## src/rtl/msg_pkg.sv

```systemverilog
// Shared constants and FSM state type for the message loader.
package msg_pkg;

  localparam logic [7:0] CHAR_CR          = 8'h0D;
  localparam logic [7:0] CHAR_ESC         = 8'h1B;
  localparam logic [7:0] DEFAULT_PAD_CHAR = 8'h20;

  typedef enum logic [1:0] {
    IDLE,
    FILL,
    DISCARD,
    COMMIT
  } state_e;

endpackage

```

## src/rtl/msg_loader_if.sv

```systemverilog
// Valid/ready character stream feeding the message loader.
interface msg_loader_if #(
  parameter int unsigned CHAR_WIDTH = 8
);

  logic                  in_valid;
  logic [CHAR_WIDTH-1:0] in_data;
  logic                  in_ready;

  modport master (output in_valid, output in_data, input in_ready);
  modport slave  (input in_valid, input in_data, output in_ready);

endinterface

```

## src/rtl/msg_bank.sv

```systemverilog
// MSG_LEN x CHAR_WIDTH register file: one synchronous write port, one combinational read port.
module msg_bank #(
  parameter int unsigned MSG_LEN    = 11,
  parameter int unsigned CHAR_WIDTH = 8,
  localparam int unsigned AW        = $clog2(MSG_LEN)
) (
  input  logic                  clk,
  input  logic                  we,
  input  logic [AW-1:0]         waddr,
  input  logic [CHAR_WIDTH-1:0] wdata,
  input  logic [AW-1:0]         raddr,
  output logic [CHAR_WIDTH-1:0] rdata
);

  logic [CHAR_WIDTH-1:0] mem_q [MSG_LEN];
  logic                  waddr_ok;
  logic                  raddr_ok;

  always_comb begin
    waddr_ok = ({1'b0, waddr} < (AW+1)'(MSG_LEN));
    raddr_ok = ({1'b0, raddr} < (AW+1)'(MSG_LEN));
    rdata    = raddr_ok ? mem_q[raddr] : '0;
  end

  always_ff @(posedge clk) begin
    if (we && waddr_ok) begin
      mem_q[waddr] <= wdata;
    end
  end

endmodule

```

## src/rtl/msg_loader.sv

```systemverilog
// Double-buffered message loader: CR atomically swaps the assembled shadow bank in.
// Optional MSG_LOADER_UPCASE_EN stores lowercase letters as uppercase.
module msg_loader
  import msg_pkg::*;
#(
  parameter int unsigned          MSG_LEN    = 11,
  parameter int unsigned          CHAR_WIDTH = 8,
  parameter logic [CHAR_WIDTH-1:0] PAD_CHAR  = CHAR_WIDTH'(DEFAULT_PAD_CHAR),
  localparam int unsigned         AW         = $clog2(MSG_LEN),
  localparam int unsigned         LW         = $clog2(MSG_LEN + 1)
) (
  input  logic                  clk,
  input  logic                  rst_n,
  msg_loader_if.slave           in_if,
  input  logic [AW-1:0]         rd_addr,
  output logic [CHAR_WIDTH-1:0] rd_data,
  output logic [LW-1:0]         msg_len,
  output logic                  msg_update,
  output logic                  overflow
);

  state_e          state_q, state_d;
  logic [LW-1:0]   count_q, count_d;
  logic [LW-1:0]   msg_len_q, msg_len_d;
  logic            active_q, active_d;
  logic            overflow_q, overflow_d;
  logic            msg_update_q, msg_update_d;

  logic                  accept;
  logic                  is_cr;
  logic                  is_esc;
  logic                  wr_en;
  logic [AW-1:0]         wr_addr;
  logic [CHAR_WIDTH-1:0] wr_data;
  logic [CHAR_WIDTH-1:0] rdata0, rdata1;

  always_comb begin
    in_if.in_ready = (state_q != COMMIT);
    accept  = in_if.in_valid && in_if.in_ready;
    is_cr   = (in_if.in_data == CHAR_WIDTH'(CHAR_CR));
    is_esc  = (in_if.in_data == CHAR_WIDTH'(CHAR_ESC));
    wr_data = in_if.in_data;
`ifdef MSG_LOADER_UPCASE_EN
    if (in_if.in_data >= CHAR_WIDTH'(8'h61) && in_if.in_data <= CHAR_WIDTH'(8'h7A)) begin
      wr_data = in_if.in_data - CHAR_WIDTH'(8'h20);
    end
`endif
  end

  always_comb begin
    state_d      = state_q;
    count_d      = count_q;
    msg_len_d    = msg_len_q;
    active_d     = active_q;
    overflow_d   = overflow_q;
    msg_update_d = 1'b0;
    wr_en        = 1'b0;
    wr_addr      = count_q[AW-1:0];

    case (state_q)
      IDLE: begin
        if (accept && !is_cr && !is_esc) begin
          wr_en   = 1'b1;
          wr_addr = '0;
          count_d = LW'(1);
          state_d = FILL;
        end
      end
      FILL: begin
        if (accept) begin
          if (is_cr) begin
            state_d = COMMIT;
          end else if (is_esc) begin
            count_d = '0;
            state_d = IDLE;
          end else if (count_q < LW'(MSG_LEN)) begin
            wr_en   = 1'b1;
            count_d = count_q + LW'(1);
          end else begin
            state_d = DISCARD;
          end
        end
      end
      DISCARD: begin
        if (accept) begin
          if (is_cr) begin
            overflow_d = 1'b1;
            count_d    = '0;
            state_d    = IDLE;
          end else if (is_esc) begin
            count_d = '0;
            state_d = IDLE;
          end
        end
      end
      COMMIT: begin
        active_d     = ~active_q;
        msg_len_d    = count_q;
        overflow_d   = 1'b0;
        count_d      = '0;
        msg_update_d = 1'b1;
        state_d      = IDLE;
      end
      default: state_d = IDLE;
    endcase
  end

  always_ff @(posedge clk or negedge rst_n) begin
    if (!rst_n) begin
      state_q      <= IDLE;
      count_q      <= '0;
      msg_len_q    <= '0;
      active_q     <= 1'b0;
      overflow_q   <= 1'b0;
      msg_update_q <= 1'b0;
    end else begin
      state_q      <= state_d;
      count_q      <= count_d;
      msg_len_q    <= msg_len_d;
      active_q     <= active_d;
      overflow_q   <= overflow_d;
      msg_update_q <= msg_update_d;
    end
  end

  // The shadow bank is whichever one is not active.
  msg_bank #(.MSG_LEN(MSG_LEN), .CHAR_WIDTH(CHAR_WIDTH)) u_bank0 (
    .clk   (clk),
    .we    (wr_en && active_q),
    .waddr (wr_addr),
    .wdata (wr_data),
    .raddr (rd_addr),
    .rdata (rdata0)
  );

  msg_bank #(.MSG_LEN(MSG_LEN), .CHAR_WIDTH(CHAR_WIDTH)) u_bank1 (
    .clk   (clk),
    .we    (wr_en && !active_q),
    .waddr (wr_addr),
    .wdata (wr_data),
    .raddr (rd_addr),
    .rdata (rdata1)
  );

  always_comb begin
    msg_len    = msg_len_q;
    msg_update = msg_update_q;
    overflow   = overflow_q;
    if (LW'(rd_addr) >= msg_len_q) begin
      rd_data = PAD_CHAR;
    end else begin
      rd_data = active_q ? rdata1 : rdata0;
    end
  end

endmodule

```

## src/flat_wrapper.sv

```systemverilog
// flat-port wrapper written by rule: the top's interface ports become plain ports
module msg_loader_flat import msg_pkg::*;
#(
  parameter int unsigned          MSG_LEN    = 11,
  parameter int unsigned          CHAR_WIDTH = 8,
  parameter logic [CHAR_WIDTH-1:0] PAD_CHAR  = CHAR_WIDTH'(DEFAULT_PAD_CHAR),
  localparam int unsigned         AW         = $clog2(MSG_LEN),
  localparam int unsigned         LW         = $clog2(MSG_LEN + 1)
)
  (clk, rst_n, rd_addr, rd_data, msg_len, msg_update, overflow, in_if_in_valid, in_if_in_data, in_if_in_ready);
  msg_loader_if #(.CHAR_WIDTH(CHAR_WIDTH)) in_if_i ();
  input  logic clk;
  input  logic rst_n;
  input  logic [AW-1:0] rd_addr;
  output logic [CHAR_WIDTH-1:0] rd_data;
  output logic [LW-1:0] msg_len;
  output logic msg_update;
  output logic overflow;
  input wire logic [$bits(in_if_i.in_valid)-1:0] in_if_in_valid;
  input wire logic [$bits(in_if_i.in_data)-1:0] in_if_in_data;
  output wire logic [$bits(in_if_i.in_ready)-1:0] in_if_in_ready;
  assign in_if_i.in_valid = in_if_in_valid;
  assign in_if_i.in_data = in_if_in_data;
  assign in_if_in_ready = in_if_i.in_ready;
  msg_loader #(.MSG_LEN(MSG_LEN), .CHAR_WIDTH(CHAR_WIDTH), .PAD_CHAR(PAD_CHAR)) u_core (.clk(clk), .rst_n(rst_n), .in_if(in_if_i), .rd_addr(rd_addr), .rd_data(rd_data), .msg_len(msg_len), .msg_update(msg_update), .overflow(overflow));
endmodule
```

## config.mk

```make
export PLATFORM = ihp-sg13g2
export DESIGN_NAME = msg_loader_flat
export DESIGN_NICKNAME = d
export VERILOG_FILES = /design/src/rtl/msg_pkg.sv /design/src/rtl/msg_loader_if.sv /design/src/rtl/msg_bank.sv /design/src/rtl/msg_loader.sv /design/src/flat_wrapper.sv
export SDC_FILE = /design/constraint.sdc
export NUM_CORES = 1
export LEC_CHECK = 0
export ABC_AREA = 1
export BUFFER_PORTS_ARGS = -buffer_cell sg13g2_buf_2
export CORE_ASPECT_RATIO = 0.7
export CORE_MARGIN = 17
export CORE_UTILIZATION = 60
export DETAILED_ROUTE_END_ITERATION = 7
export GPL_TIMING_DRIVEN = 0
export PLACE_DENSITY = 0.8
export SETUP_SLACK_MARGIN = 0.15
export SLEW_MARGIN = 5
export SYNTH_ARGS = -nofsm -noshare
export SYNTH_HDL_FRONTEND = slang
export SYNTH_SLANG_ARGS = --single-unit
export TNS_END_PERCENT = 1
```

## constraint.sdc

```tcl
create_clock -name clk -period 3.5 [get_ports clk]
set_input_delay 0.35 -clock clk [delete_from_list [all_inputs] [get_ports clk]]
set_output_delay 0.35 -clock clk [all_outputs]
set_load 0.05 [all_outputs]
```

======== Word-level counts from Yosys, hierarchy flattened ========
Memories as Yosys holds them, arrays and structs flattened.
Index checks and enable logic that the tools add are counted.
cells by class
  reductions and logical operators ........ 15
  bitwise gates (word level) .............. 1
  $add $sub $neg .......................... 1
  order comparisons ....................... 4
  eq/ne operators ......................... 14
  muxes and demuxes ....................... 38
operator list
  kind                   number
  $mux W4                10
  $mux W8                4
  $mux W2                8
  $pmux W4 S4            1
  $lt A4 B4 Y1 const B   3
  $mux W1                12
  $eq A8 B4 Y1 const B   1
  $eq A8 B5 Y1 const B   1
  $ne A2 B1 Y1 const B   4
  $pmux W2 S4            1
  $logic_and A1 B1 Y1    7
  $ne A3 B1 Y1 const B   2
  $reduce_and A6 Y1      1
  $reduce_and A5 Y1      1
  $add A4 B1 Y4 const B  1
  $eq A2 B2 Y1 const B   2
  $ge A4 B4 Y1           1
  $ne A2 B2 Y1 const B   2
  $ne A4 B2 Y1 const B   1
  $pmux W1 S2            2
  $logic_not A1 Y1       3
  $reduce_and A3 Y1      1
  $eq A2 B1 Y1 const B   1
  $logic_not A2 Y1       1
  other kinds (2)        2
word-level totals
  memory bits (writable) .................. 176
  bits of input ports ..................... 15
  logic and storage cells ................. 81
  output and inout port bits .............. 15
  memories ................................ 2
  register bits ........................... 13
memory list
  name                  words  width  rd ports  clocked after memory_dff  write ports  RTL line        RTL
  u_core.u_bank0.mem_q  11     8      1         0                         1            msg_bank.sv:15  logic [CHAR_WIDTH-1:0] mem_q [MSG_LEN];
  u_core.u_bank1.mem_q  11     8      1         0                         1            msg_bank.sv:15

======== Logic depth before layout (Yosys ltp) ========
Gate-level depths: netlist of run 1.
  depth after elaboration ................. 10
  gate-level depth with buffers ........... 13
  gate-level depth less buffers ........... 10

======== Hierarchy ========
Synthesis of run 1 repeated with hierarchy kept, for this count alone.
second synthesis, totals
  cell total of the unflattened synthesis .. 1346
  area, all modules ....................... 19998.3 um2
modules (own cells, without submodules)
  module                      sequential area each (um2)  area an instance (um2)  cells an instance  instances
  msg_bank at u_core.u_bank1  4311.0                      9924.8                  631                1
  msg_bank at u_core.u_bank0  4311.0                      8378.9                  571                1
  msg_loader                  636.9                       1694.6                  144                1

======== Worst setup path before layout of run 1 ========
OpenSTA, ideal clock, no wires.
  path type ............................... input to output
  from .................................... input rd_addr[2]
  to ...................................... output rd_data[1]
  buffers on the path ..................... 3
  required time ........................... 3.150 ns
  stages .................................. 9
  slack ................................... 1.639 ns
  data arrival time ....................... 1.511 ns
  cell sequence ........................... buf_2 -> inv_1 -> buf_1 -> buf_1 -> nand3_1 -> a21o_1 -> a21oi_1 -> o21ai_1 -> nor2_1
on the way
  cells in the longest elaborated chain, start to end .. 4
  elaborated cells on any way between the ends .. 8
  those cells by class .................... order compare: 2; mux: 4; memory: 2
RTL lines
  item                                            RTL line            RTL
  start, declared                                 flat_wrapper.sv:14  input logic [AW-1:0] rd_addr;
  $mem_v2 Z11 W8 or $lt A4 B4 Y1 (tied branches)  n/a
  $mux W8                                         msg_bank.sv:22      rdata = raddr_ok ? mem_q[raddr] : '0;
  $mux W8                                         msg_loader.sv:152   rd_data = active_q ? rdata1 : rdata0;
  $mux W8 (*)                                     msg_loader.sv:149   if (LW'(rd_addr) >= msg_len_q) begin
  end, declared                                   flat_wrapper.sv:15  output logic [CHAR_WIDTH-1:0] rd_data;
Mark *: on every way between the ends. The rest lies on a longest branch, timed or not.

======== Worst setup path after layout of run 1 ========
  from .................................... input rd_addr[2]
  to ...................................... output rd_data[4]
The elaborated chain is that of the path after synthesis.

==> impl_metrics.json, run 1 <==
{
  "tightest_slew_ps": 372,
  "place_hpwl_mm": 38.9,
  "vias": 9901,
  "grt_max_degree": 17,
  "worst_slack_ps": 672,
  "critPathKind": "in2out",
  "fp.dieH_um": 181,
  "cp_max_fo": 8,
  "hold_viol": 0,
  "cp-start-kind": "input pin",
  "power.leakage_nw": 628,
  "slew_violations": 0,
  "die-area_sq_um": 44400,
  "wl_per_cell_um": 31.1,
  "yosysUniqueCellTypes": 27,
  "area_delta_synth_final_pct": 19.3,
  "antenna_found_initial": 0,
  "place_congestion": 0.485,
  "postCtsSetupBuffers": 0,
  "setup_viol": 0,
  "grt_util_all_layers": 0.149,
  "cts.htree.levels": 5,
  "port_buffers": 17,
  "clk_latency_ps": 380,
  "yosys_warnings": 1,
  "seq_power_share": 0.517,
  "synth_compound_area_frac": 0.0841,
  "cts.clk_slew.worst_paths_ps": 30,
  "synthSimpleGateAreaFrac": 0.318,
  "cts.repair.resized": 0,
  "reg2reg_depth": 10,
  "drt_iter0_markers": 899,
  "syn-cell-area_sq_um": 18600,
  "layout_min_cycle_time_ps": 2830,
  "end_kind": "output port",
  "netlist_instances": 1274,
  "status": "finished with violations",
  "power_density_nw_per_um2": 323,
  "diodes": 0,
  "die_w_um": 245,
  "comb_power_share": 0.196,
  "synth-seq-area-share": 0.497,
  "final_nets": 1622,
  "drtAntennaViolNets": 0,
  "drive_gt1_frac": 0.0889,
  "clock-root-buffer": "buf_8",
  "grt_pass1_wl_mm": 73.1,
  "timing.final.crit_share": 0.808,
  "fin_worst_skew_ps": 14.5,
  "initial_core_util": 0.617,
  "drv_fanout": 1,
  "drt_first_pass_iters": 4,
  "clock_path_buffers": 3,
  "max_slew_margin": 0.852,
  "final_cell_area_sq_um": 22200,
  "drt-total-wl_mm": 50.0,
  "numCtsBuffers": 49,
  "swShare": 0.248,
  "io_pins": 30,
  "cts_tree": "done",
  "synth_xor_xnor_area_share": 0.00234,
  "muxShareOfSynthArea": 0.0195,
  "p_int_mw": 5.40,
  "p_switching_mw": 1.78,
  "gr-total-overflow": 0,
  "grt_pass1_vias": 9698,
  "ys.flop_type": "dfrbpq_1",
  "pwr-share-clk": 0.286,
  "placed_area_sq_um": 20700,
  "hold_path_depth": 3,
  "ys_ff_latch": 189,
  "setup_tns_ps": 0,
  "violations": "fanout limit",
  "drc": 0,
  "synth_comb_area_leader": "simple AND/OR/NAND/NOR gates",
  "coreArea_sq_um": 30200,
  "power_mw": 7.18,
  "cts.sinks": 189,
  "ctsHoldBuffers": 0,
  "arrival_ps": 2480,
  "hp-class": "in2reg",
  "critPathRequiredTime_ps": 3150,
  "ir_worst_vdd_uv": 10300,
  "rsz0062_at_grt": "false",
  "syn_avg_cell_area_sq_um": 14.6,
  "fmax_mhz": 354,
  "n_tap_cell": 0,
  "via_per_inst": 6.16,
  "maxCapViolCount": 0,
  "pre_cts_ws_ps": 767,
  "rows": 38
}
-- through the flow --
| stage | hold slack (ps) | instances | utilization |
|---|---|---|---|
| floorplan | 263 | 1449 | - |
| global placement | 273 | 1466 | 0.665 |
| detailed placement | 274 | 1556 | 0.686 |
| CTS | 123 | 1608 | 0.737 |
| global route | 90.8 | 1608 | 0.737 |
| finish | 146 | 1608 | 0.737 |
-- logic make-up (layout without fill, tap and decap cells) --
group,count (synthesis),in the layout
AO/OA/AOI/OAI,166,166
flip-flops,189,189
other,1,176
multiplexers,20,20
buffers and inverters,161,320
XOR/XNOR,3,3
AND/OR/NAND/NOR,734,734
-- path summary, 6_finish.rpt --
check                                 start                    endpoint  slack [ps]
hold / removal             in_if_in_data[3]  u_core.u_bank1.mem_q[4][3]         150
setup reg to reg            u_core.active_q  u_core.u_bank0.mem_q[2][7]        1380
max in group asynchronous             rst_n           u_core.msg_len[0]        3040
hold reg to reg             u_core.overflow             u_core.overflow         290
setup / recovery                 rd_addr[2]                  rd_data[4]         670
min in group asynchronous             rst_n           u_core.msg_update         340
-- cell usage after synthesis (2+ instances only) --
cell type    n  area share
a21o_1      11      0.0075
a21oi_1     74       0.036
a22oi_1     13      0.0076
and2_1       3      0.0015
buf_1       56       0.022
buf_2       24       0.012
buf_4        7      0.0054
buf_8       19       0.024
dfrbpq_1   189        0.50
inv_1       54       0.016
mux2_1      20       0.019
nand2_1    410        0.16
nand2_2     21       0.012
nand2b_1    40       0.019
nand3_1    200       0.097
nand3b_1     2      0.0014
nand4_1      3      0.0018
nor2_1      30       0.012
nor2_2       4      0.0023
nor2b_1     14      0.0068
nor3_1       5      0.0024
o21ai_1     68       0.033
xnor2_1      3      0.0023
-- power by group through the flow --
stage / combinational (mW) / clock (mW) / sequential (mW)
after floorplan: 0.883 / 0 / 3.70
after global placement: 1.22 / 0 / 3.72
after detailed placement: 1.34 / 0 / 3.73
after CTS: 1.36 / 2.04 / 3.71
after global routing: 1.52 / 2.14 / 3.74
final: 1.41 / 2.06 / 3.71
-- routing by layer --
layer	GRT usage	share of wire	routed length, um
Metal5	0.00276	0.0074	370
Metal4	0.00938	0.079	3930
Metal3	0.273	0.50	24800
Metal2	0.314	0.42	20900
-- sequential cells by signal (all words and copies together) (netlist names) --
register              cells
u_core.u_bank0.mem_q     88
u_core.active_q           1
u_core.state_q            2
u_core.u_bank1.mem_q     88
u_core.msg_update         1
u_core.overflow           1
u_core.msg_len            4
u_core.count_q            4
-- critical path, cell delays in order --
cell and delay, ps:
buf_2 80, buf_1 180, inv_1 90, buf_1 150, buf_1 270, buf_2 180
buf_1 220, nand2_1 130, a21oi_1 280, o21ai_1 260, nor2_1 130, buf_2 180
-- placed cells by master, fill, tap and decap left out, types with 2 or more instances in the layout --
cell type | synthesis | final
buf_4 | 7 | 7
nand3_1 | 200 | 200
nor2b_1 | 14 | 14
o21ai_1 | 68 | 68
nor3_1 | 5 | 5
mux2_1 | 20 | 20
nand2b_1 | 40 | 40
nand2_2 | 21 | 21
a21o_1 | 11 | 11
nand4_1 | 3 | 3
buf_16 | 0 | 16
nor2_1 | 30 | 30
a22oi_1 | 13 | 13
tiehi | 1 | 176
nand2_1 | 410 | 410
buf_8 | 19 | 52
nand3b_1 | 2 | 2
a21oi_1 | 74 | 74
inv_1 | 54 | 57
buf_1 | 56 | 146
nor2_2 | 4 | 4
buf_2 | 24 | 41
and2_1 | 3 | 3
dfrbpq_1 | 189 | 189
xnor2_1 | 3 | 3
-- final cells by class --
cell class	instances	area (sq um)
Inverter	55	301
Multi-Input combinational cell	923	7910
Clock inverter	3	16.3
Timing Repair Buffer	107	807
Tie cell	176	1280
Buffer	106	1170
Clock buffer	49	1500
Fill cell	1382	7950
Sequential cell	189	9260
No activity file was read; power rests on OpenSTA's default activity.
==> run 2: changes to the inputs <==
--- a/config.mk
+++ b/config.mk
@@ -5,14 +5,14 @@
 export SDC_FILE = /design/constraint.sdc
 export NUM_CORES = 1
 export LEC_CHECK = 0
-export ABC_AREA = 1
+export ABC_AREA = 0
 export BUFFER_PORTS_ARGS = -buffer_cell sg13g2_buf_2
 export CORE_ASPECT_RATIO = 0.7
 export CORE_MARGIN = 17
 export CORE_UTILIZATION = 60
 export DETAILED_ROUTE_END_ITERATION = 7
 export GPL_TIMING_DRIVEN = 0
-export PLACE_DENSITY = 0.8
+export PLACE_DENSITY = 0.81
 export SETUP_SLACK_MARGIN = 0.15
 export SLEW_MARGIN = 5
 export SYNTH_ARGS = -nofsm -noshare
==> constraint.sdc (replaced) <==
create_clock -name clk -period 2.85 [get_ports clk]
set_input_delay 0.285 -clock clk [delete_from_list [all_inputs] [get_ports clk]]
set_output_delay 0.285 -clock clk [all_outputs]
set_load 0.05 [all_outputs]
==> impl_metrics.json, run 2 <==
{
  "cts.htree.levels": 5,
  "drt_iter0_markers": 325,
  "top_regs": "u_core.u_bank0.mem_q x88, u_core.u_bank1.mem_q x88",
  "grt_util_all_layers": 0.116,
  "critPathTopFamily": "buffers and inverters",
  "fin_worst_skew_ps": 6.18,
  "place_congestion": 0.473,
  "min_from": "in_if_in_data[5]",
  "final_nets": 1044,
  "yosysUniqueCellTypes": 34,
  "rsz0062_at_grt": "false",
  "syn-cell-area_sq_um": 17200,
  "yosysMostFrequentCell": "mux2_1",
  "port_buffers": 16,
  "max_slew_margin": 0.827,
  "power_density_nw_per_um2": 486,
  "initial_core_util": 0.626,
  "end_kind": "output port",
  "drt_first_pass_iters": 4,
  "hp-class": "in2reg",
  "clk_latency_ps": 370,
  "grt_pass1_vias": 6856,
  "drive_gt1_frac": 0.127,
  "ys.flop_type": "dfrbpq_1",
  "cts_tree": "done",
  "synth_area_leaders": "dfrbpq_1, mux2_1, mux4_1",
  "io_pins": 30,
  "die-area_sq_um": 41500,
  "tightest_slew_ps": 434,
  "fp.dieH_um": 176,
  "timing.final.crit_share": 0.904,
  "area_delta_synth_final_pct": 18.9,
  "cp_max_fo": 8,
  "drt-total-wl_mm": 36.1,
  "diodes": 0,
  "cts.sinks": 189,
  "worst_slack_ps": 274,
  "pre_cts_ws_ps": 396,
  "layout_min_cycle_time_ps": 2580,
  "rows": 36,
  "crit_slowest_cell": "nor2_1",
  "fill_cells": 1084,
  "clock_path_buffers": 3,
  "grt_pass1_wl_mm": 53.2,
  "cts.clk_slew.worst_paths_ps": 30,
  "worst_path_largest_cell_delay_ps": 340,
  "postCtsSetupBuffers": 0,
  "critPathKind": "reg2out",
  "antenna_found_initial": 0,
  "critPathBufInv": 6,
  "placed_area_sq_um": 18900,
  "numCtsBuffers": 49,
  "cp-start-kind": "flop",
  "maxCapViolCount": 0,
  "wl_per_cell_um": 35.1,
  "drv_fanout": 1,
  "syn_avg_cell_area_sq_um": 23.1,
  "n_tap_cell": 0,
  "setup_tns_ps": 0,
  "setup_viol": 0,
  "synth.cells.most_frequent": "mux2_1, dfrbpq_1, nand3_1",
  "violations": "fanout limit",
  "yosysTopAreaCell": "dfrbpq_1",
  "via_per_inst": 6.21,
  "synth_top_area_frac": 0.539,
  "layout_common_cells": "mux2_1, dfrbpq_1, tiehi, buf_1, buf_2",
  "hold_viol": 0,
  "synth-seq-area-share": 0.539,
  "ir_worst_vdd_uv": 4650,
  "netlist_instances": 745,
  "timing.rr.start": "u_core.state_q[1]",
  "clock-root-buffer": "buf_8",
  "die_w_um": 236,
  "drtAntennaViolNets": 0,
  "path_common_cell": "buf_2",
  "critPathRequiredTime_ps": 2570,
  "grt_max_degree": 17,
  "gr-total-overflow": 0,
  "vias": 6393,
  "coreArea_sq_um": 27400,
  "final_cell_area_sq_um": 20400,
  "drc": 0,
  "place_hpwl_mm": 27.1,
  "arrival_ps": 2290,
  "fmax_mhz": 388,
  "cp-startpoint": "u_core.active_q",
  "status": "finished with violations",
  "ys_ff_latch": 189,
  "slew_violations": 0,
  "crit_chain": "buf_2, buf_2, buf_2, buf_2, buf_1, nor2_1, nand3_1, o21ai_1, a21oi_1, a21oi_1, buf_2",
  "layout_commonest_cell": "mux2_1",
  "yosys_warnings": 1,
  "power.leakage_nw": 590
}
## run 2: cell types whose count changed in the layout (fill, tap and decap cells not counted), moves of 47 or more
cell	delta
buf_1	-72
nand3_1	-166
nand2_1	-389
a21oi_1	-47
mux2_1	+182
## run 2: kinds of logic (layout without fill, tap and decap cells)
| family | after synthesis | after routing | synth area share |
|---|---|---|---|
| AOI/OAI and AO/OA | 76 | 76 | 0.0438 |
| xor gates and xnor gates | 1 | 1 | 0.000845 |
| buffers and inverters | 99 | 209 | 0.0558 |
| DFF | 189 | 189 | 0.539 |
| muxes | 230 | 230 | 0.275 |
| other | 1 | 176 | 0.000422 |
| and+or+nand+nor | 149 | 149 | 0.0847 |
## run 2: what timing repair did
| action | CTS | global route |
|---|---|---|
| hold buffers | 0 | 0 |
| endpoints found under the setup margin | 0 | 5 |
| gates resized for setup | 0 | 1 |
## run 2: cell type report
type | instances | area, sq um | area share
Buffer | 83 | 871 | 0.0426
Clock buffer | 49 | 1500 | 0.0737
Clock inverter | 3 | 16.3 | 0.000800
Inverter | 16 | 87.1 | 0.00426
Multi-Input combinational cell | 456 | 6950 | 0.341
Sequential cell | 189 | 9260 | 0.453
Tie cell | 176 | 1280 | 0.0625
Timing Repair Buffer | 58 | 452 | 0.0221
## run 2: power breakdown
part           switching [mW]  internal (mW)
clock network           0.838           1.67
logic                   0.950           1.08
registers               0.359           5.04
## run 2: final timing paths
path | endpoint | slack, ps | cells past startpoint
worst max-delay path | rd_data[7] | 270 | 11
worst min-delay path | u_core.u_bank1.mem_q[4][5] | 120 | 2
worst max register to register | u_core.u_bank0.mem_q[0][1] | 1030 | 10
worst min register to register | u_core.overflow | 290 | 2
max in group asynchronous | u_core.count_q[0] | 2470 | 2
min in group asynchronous | u_core.msg_update | 250 | 2
## run 2: per-stage QoR
| stage | utilization | total power [mW] | hold slack [ps] | std cells |
|---|---|---|---|---|
| after global placement | 0.678 | 7.29 | 280 | 936 |
| final | 0.744 | 9.93 | 117 | 1030 |
| after detailed placement | 0.689 | 7.38 | 288 | 978 |
| after CTS | 0.744 | 9.89 | 102 | 1030 |
| after global routing | 0.744 | 10.2 | 91.9 | 1030 |
| after floorplan | - | 6.83 | 297 | 920 |
## run 2: per-layer routing
metal,vias up,wire length [um],share of wire,track usage
Metal5,-,58,0.0016,0
Metal4,7,1160,0.032,0.00541
Metal3,147,18800,0.52,0.224
Metal2,2994,16100,0.44,0.237
Metal1,3245,-,-,-
## run 2: worst register-to-register path: stages (launching register included)
cell and delay, ps:
dfrbpq_1 170, buf_4 70, buf_1 130, and2_1 130
buf_4 90, buf_1 190, inv_1 170, nand2b_1 180
nor4_1 140, buf_2 210, mux2_1 210
==> run 3: changes to the inputs <==
--- a/config.mk
+++ b/config.mk
@@ -5,14 +5,14 @@
 export SDC_FILE = /design/constraint.sdc
 export NUM_CORES = 1
 export LEC_CHECK = 0
-export ABC_AREA = 0
+export ABC_AREA = 1
 export BUFFER_PORTS_ARGS = -buffer_cell sg13g2_buf_2
 export CORE_ASPECT_RATIO = 0.7
 export CORE_MARGIN = 17
 export CORE_UTILIZATION = 60
 export DETAILED_ROUTE_END_ITERATION = 7
 export GPL_TIMING_DRIVEN = 0
-export PLACE_DENSITY = 0.81
+export PLACE_DENSITY = 0.8
 export SETUP_SLACK_MARGIN = 0.15
 export SLEW_MARGIN = 5
 export SYNTH_ARGS = -nofsm -noshare
==> impl_metrics.json, run 3 (synthesis results as in run 1) <==
{
  "critPathRequiredTime_ps": 2570,
  "drive_gt1_frac": 0.0896,
  "place_hpwl_mm": 38.9,
  "grt_max_degree": 17,
  "final_nets": 1622,
  "drtAntennaViolNets": 0,
  "top_regs": "u_core.u_bank0.mem_q x88, u_core.u_bank1.mem_q x88",
  "fill_cells": 1382,
  "status": "finished with violations",
  "layout_min_cycle_time_ps": 2640,
  "drt_iter0_markers": 906,
  "clock_path_buffers": 3,
  "fmax_mhz": 378,
  "arrival_ps": 2360,
  "setup_viol": 0,
  "rows": 38,
  "setup_tns_ps": 0,
  "initial_core_util": 0.617,
  "cts.sinks": 189,
  "ir_worst_vdd_uv": 12600,
  "swShare": 0.248,
  "fin_worst_skew_ps": 13.8,
  "layout_common_cells": "nand2_1, nand3_1, dfrbpq_1, tiehi, buf_1",
  "rsz0062_at_grt": "false",
  "numCtsBuffers": 49,
  "hp-class": "in2reg",
  "via_per_inst": 6.16,
  "grt_util_all_layers": 0.149,
  "antenna_found_initial": 0,
  "fp.dieH_um": 181,
  "cts.htree.levels": 5,
  "place_congestion": 0.485,
  "p_switching_mw": 2.19,
  "grt_pass1_wl_mm": 73.1,
  "vias": 9912,
  "max_slew_margin": 0.851,
  "path_common_cell": "buf_1",
  "seq_power_share": 0.517,
  "power_density_nw_per_um2": 396,
  "area_delta_synth_final_pct": 19.3,
  "n_tap_cell": 0,
  "p_int_mw": 6.63,
  "pre_cts_ws_ps": 247,
  "cts.clk_slew.worst_paths_ps": 30,
  "violations": "fanout limit",
  "coreArea_sq_um": 30200,
  "maxCapViolCount": 0,
  "power.leakage_nw": 628,
  "crit_slowest_cell": "buf_1",
  "die-area_sq_um": 44400,
  "worst_path_largest_cell_delay_ps": 270,
  "end_kind": "output port",
  "cp-start-kind": "input pin",
  "drt-total-wl_mm": 49.9,
  "wl_per_cell_um": 31.1,
  "tightest_slew_ps": 374,
  "layout_commonest_cell": "nand2_1",
  "cp_max_fo": 8,
  "power_mw": 8.82,
  "grt_pass1_vias": 9698,
  "drc": 0,
  "pwr-share-clk": 0.287,
  "drv_fanout": 1,
  "hold_ws_ps": 81.1,
  "diodes": 0,
  "port_buffers": 17,
  "cts_tree": "done",
  "crit_chain": "buf_2, buf_1, inv_1, buf_1, buf_1, buf_1, buf_1, nand3_1, a21o_1, a21oi_1, o21ai_1, nor2_1, buf_2",
  "timing.final.crit_share": 0.928,
  "finish.utilization": 0.737,
  "die_w_um": 245,
  "worst_slack_ps": 206,
  "slew_violations": 0,
  "comb_power_share": 0.196,
  "io_pins": 30,
  "hold_viol": 0,
  "clk_latency_ps": 380,
  "drt_first_pass_iters": 7,
  "gr-total-overflow": 0,
  "critPathKind": "in2out",
  "clock-root-buffer": "buf_8",
  "r2r_slack_ps": 740
}
[run 3: cell types whose count changed in the layout (fill, tap and decap cells not counted), moves of 15 or more]
cell and change:
mux4_1 -28, buf_1 +72, mux2_1 -182, nor2_1 +15, a21oi_1 +46, nand2_2 +20
nand3_1 +166, inv_1 +38, nand2b_1 +27, nand2_1 +389, o21ai_1 +38
[run 3: layer usage]
metal	up-vias	track usage	routed length, um
Metal3	579	0.273	24600
Metal5	-	0.00276	559
Metal2	4499	0.314	20700
Metal4	42	0.00938	4150
Metal1	4792	-	-
[run 3: worst paths after layout]
path,start,cells after the start,to
max in group asynchronous,rst_n,2,u_core.msg_len[0]
worst max-delay path,rd_addr[2],13,rd_data[1]
worst min-delay path,in_if_in_data[3],3,u_core.u_bank1.mem_q[4][3]
worst max register to register,u_core.active_q,10,u_core.u_bank0.mem_q[2][7]
min in group asynchronous,rst_n,2,u_core.msg_update
worst min register to register,u_core.overflow,2,u_core.overflow
[run 3: final cells by class]
class,instances,area [sq um],area share
tie,176,1280,0.0574
timing repair buffer,107,807,0.0363
multi-input combinational,923,7910,0.356
clock inverter,3,16.3,0.000734
inverter,55,301,0.0135
buffer,106,1170,0.0528
clock buffer,49,1500,0.0676
sequential,189,9260,0.416
[run 3: power by group through the flow]
stage	logic, mW	registers (mW)	clock network [mW]
after detailed placement	1.65	4.58	0
final	1.73	4.56	2.53
after floorplan	1.08	4.55	0
after global placement	1.50	4.56	0
after global routing	1.87	4.59	2.62
after CTS	1.67	4.55	2.51
[run 3: critical path: cells and delay by family]
family	cells	cell delay (ps)
AOI/OAI and AO/OA	3	470
buffers and inverters	8	1360
and+or+nand+nor	2	260
[run 3: per-stage QoR]
| step | instance area [sq um] | std cells |
|---|---|---|
| floorplan | 19900 | 1449 |
| global placement | 20100 | 1466 |
| detailed placement | 20700 | 1556 |
| CTS | 22200 | 1608 |
| global route | 22300 | 1608 |
| finish | 22300 | 1608 |
[run 3: repair_timing]
action / 4_1_cts / 5_1_grt
resized for setup: 0 / 1
setup buffers: 0 / 0
hold buffers: 0 / 0
endpoints found under the setup margin: 0 / 4
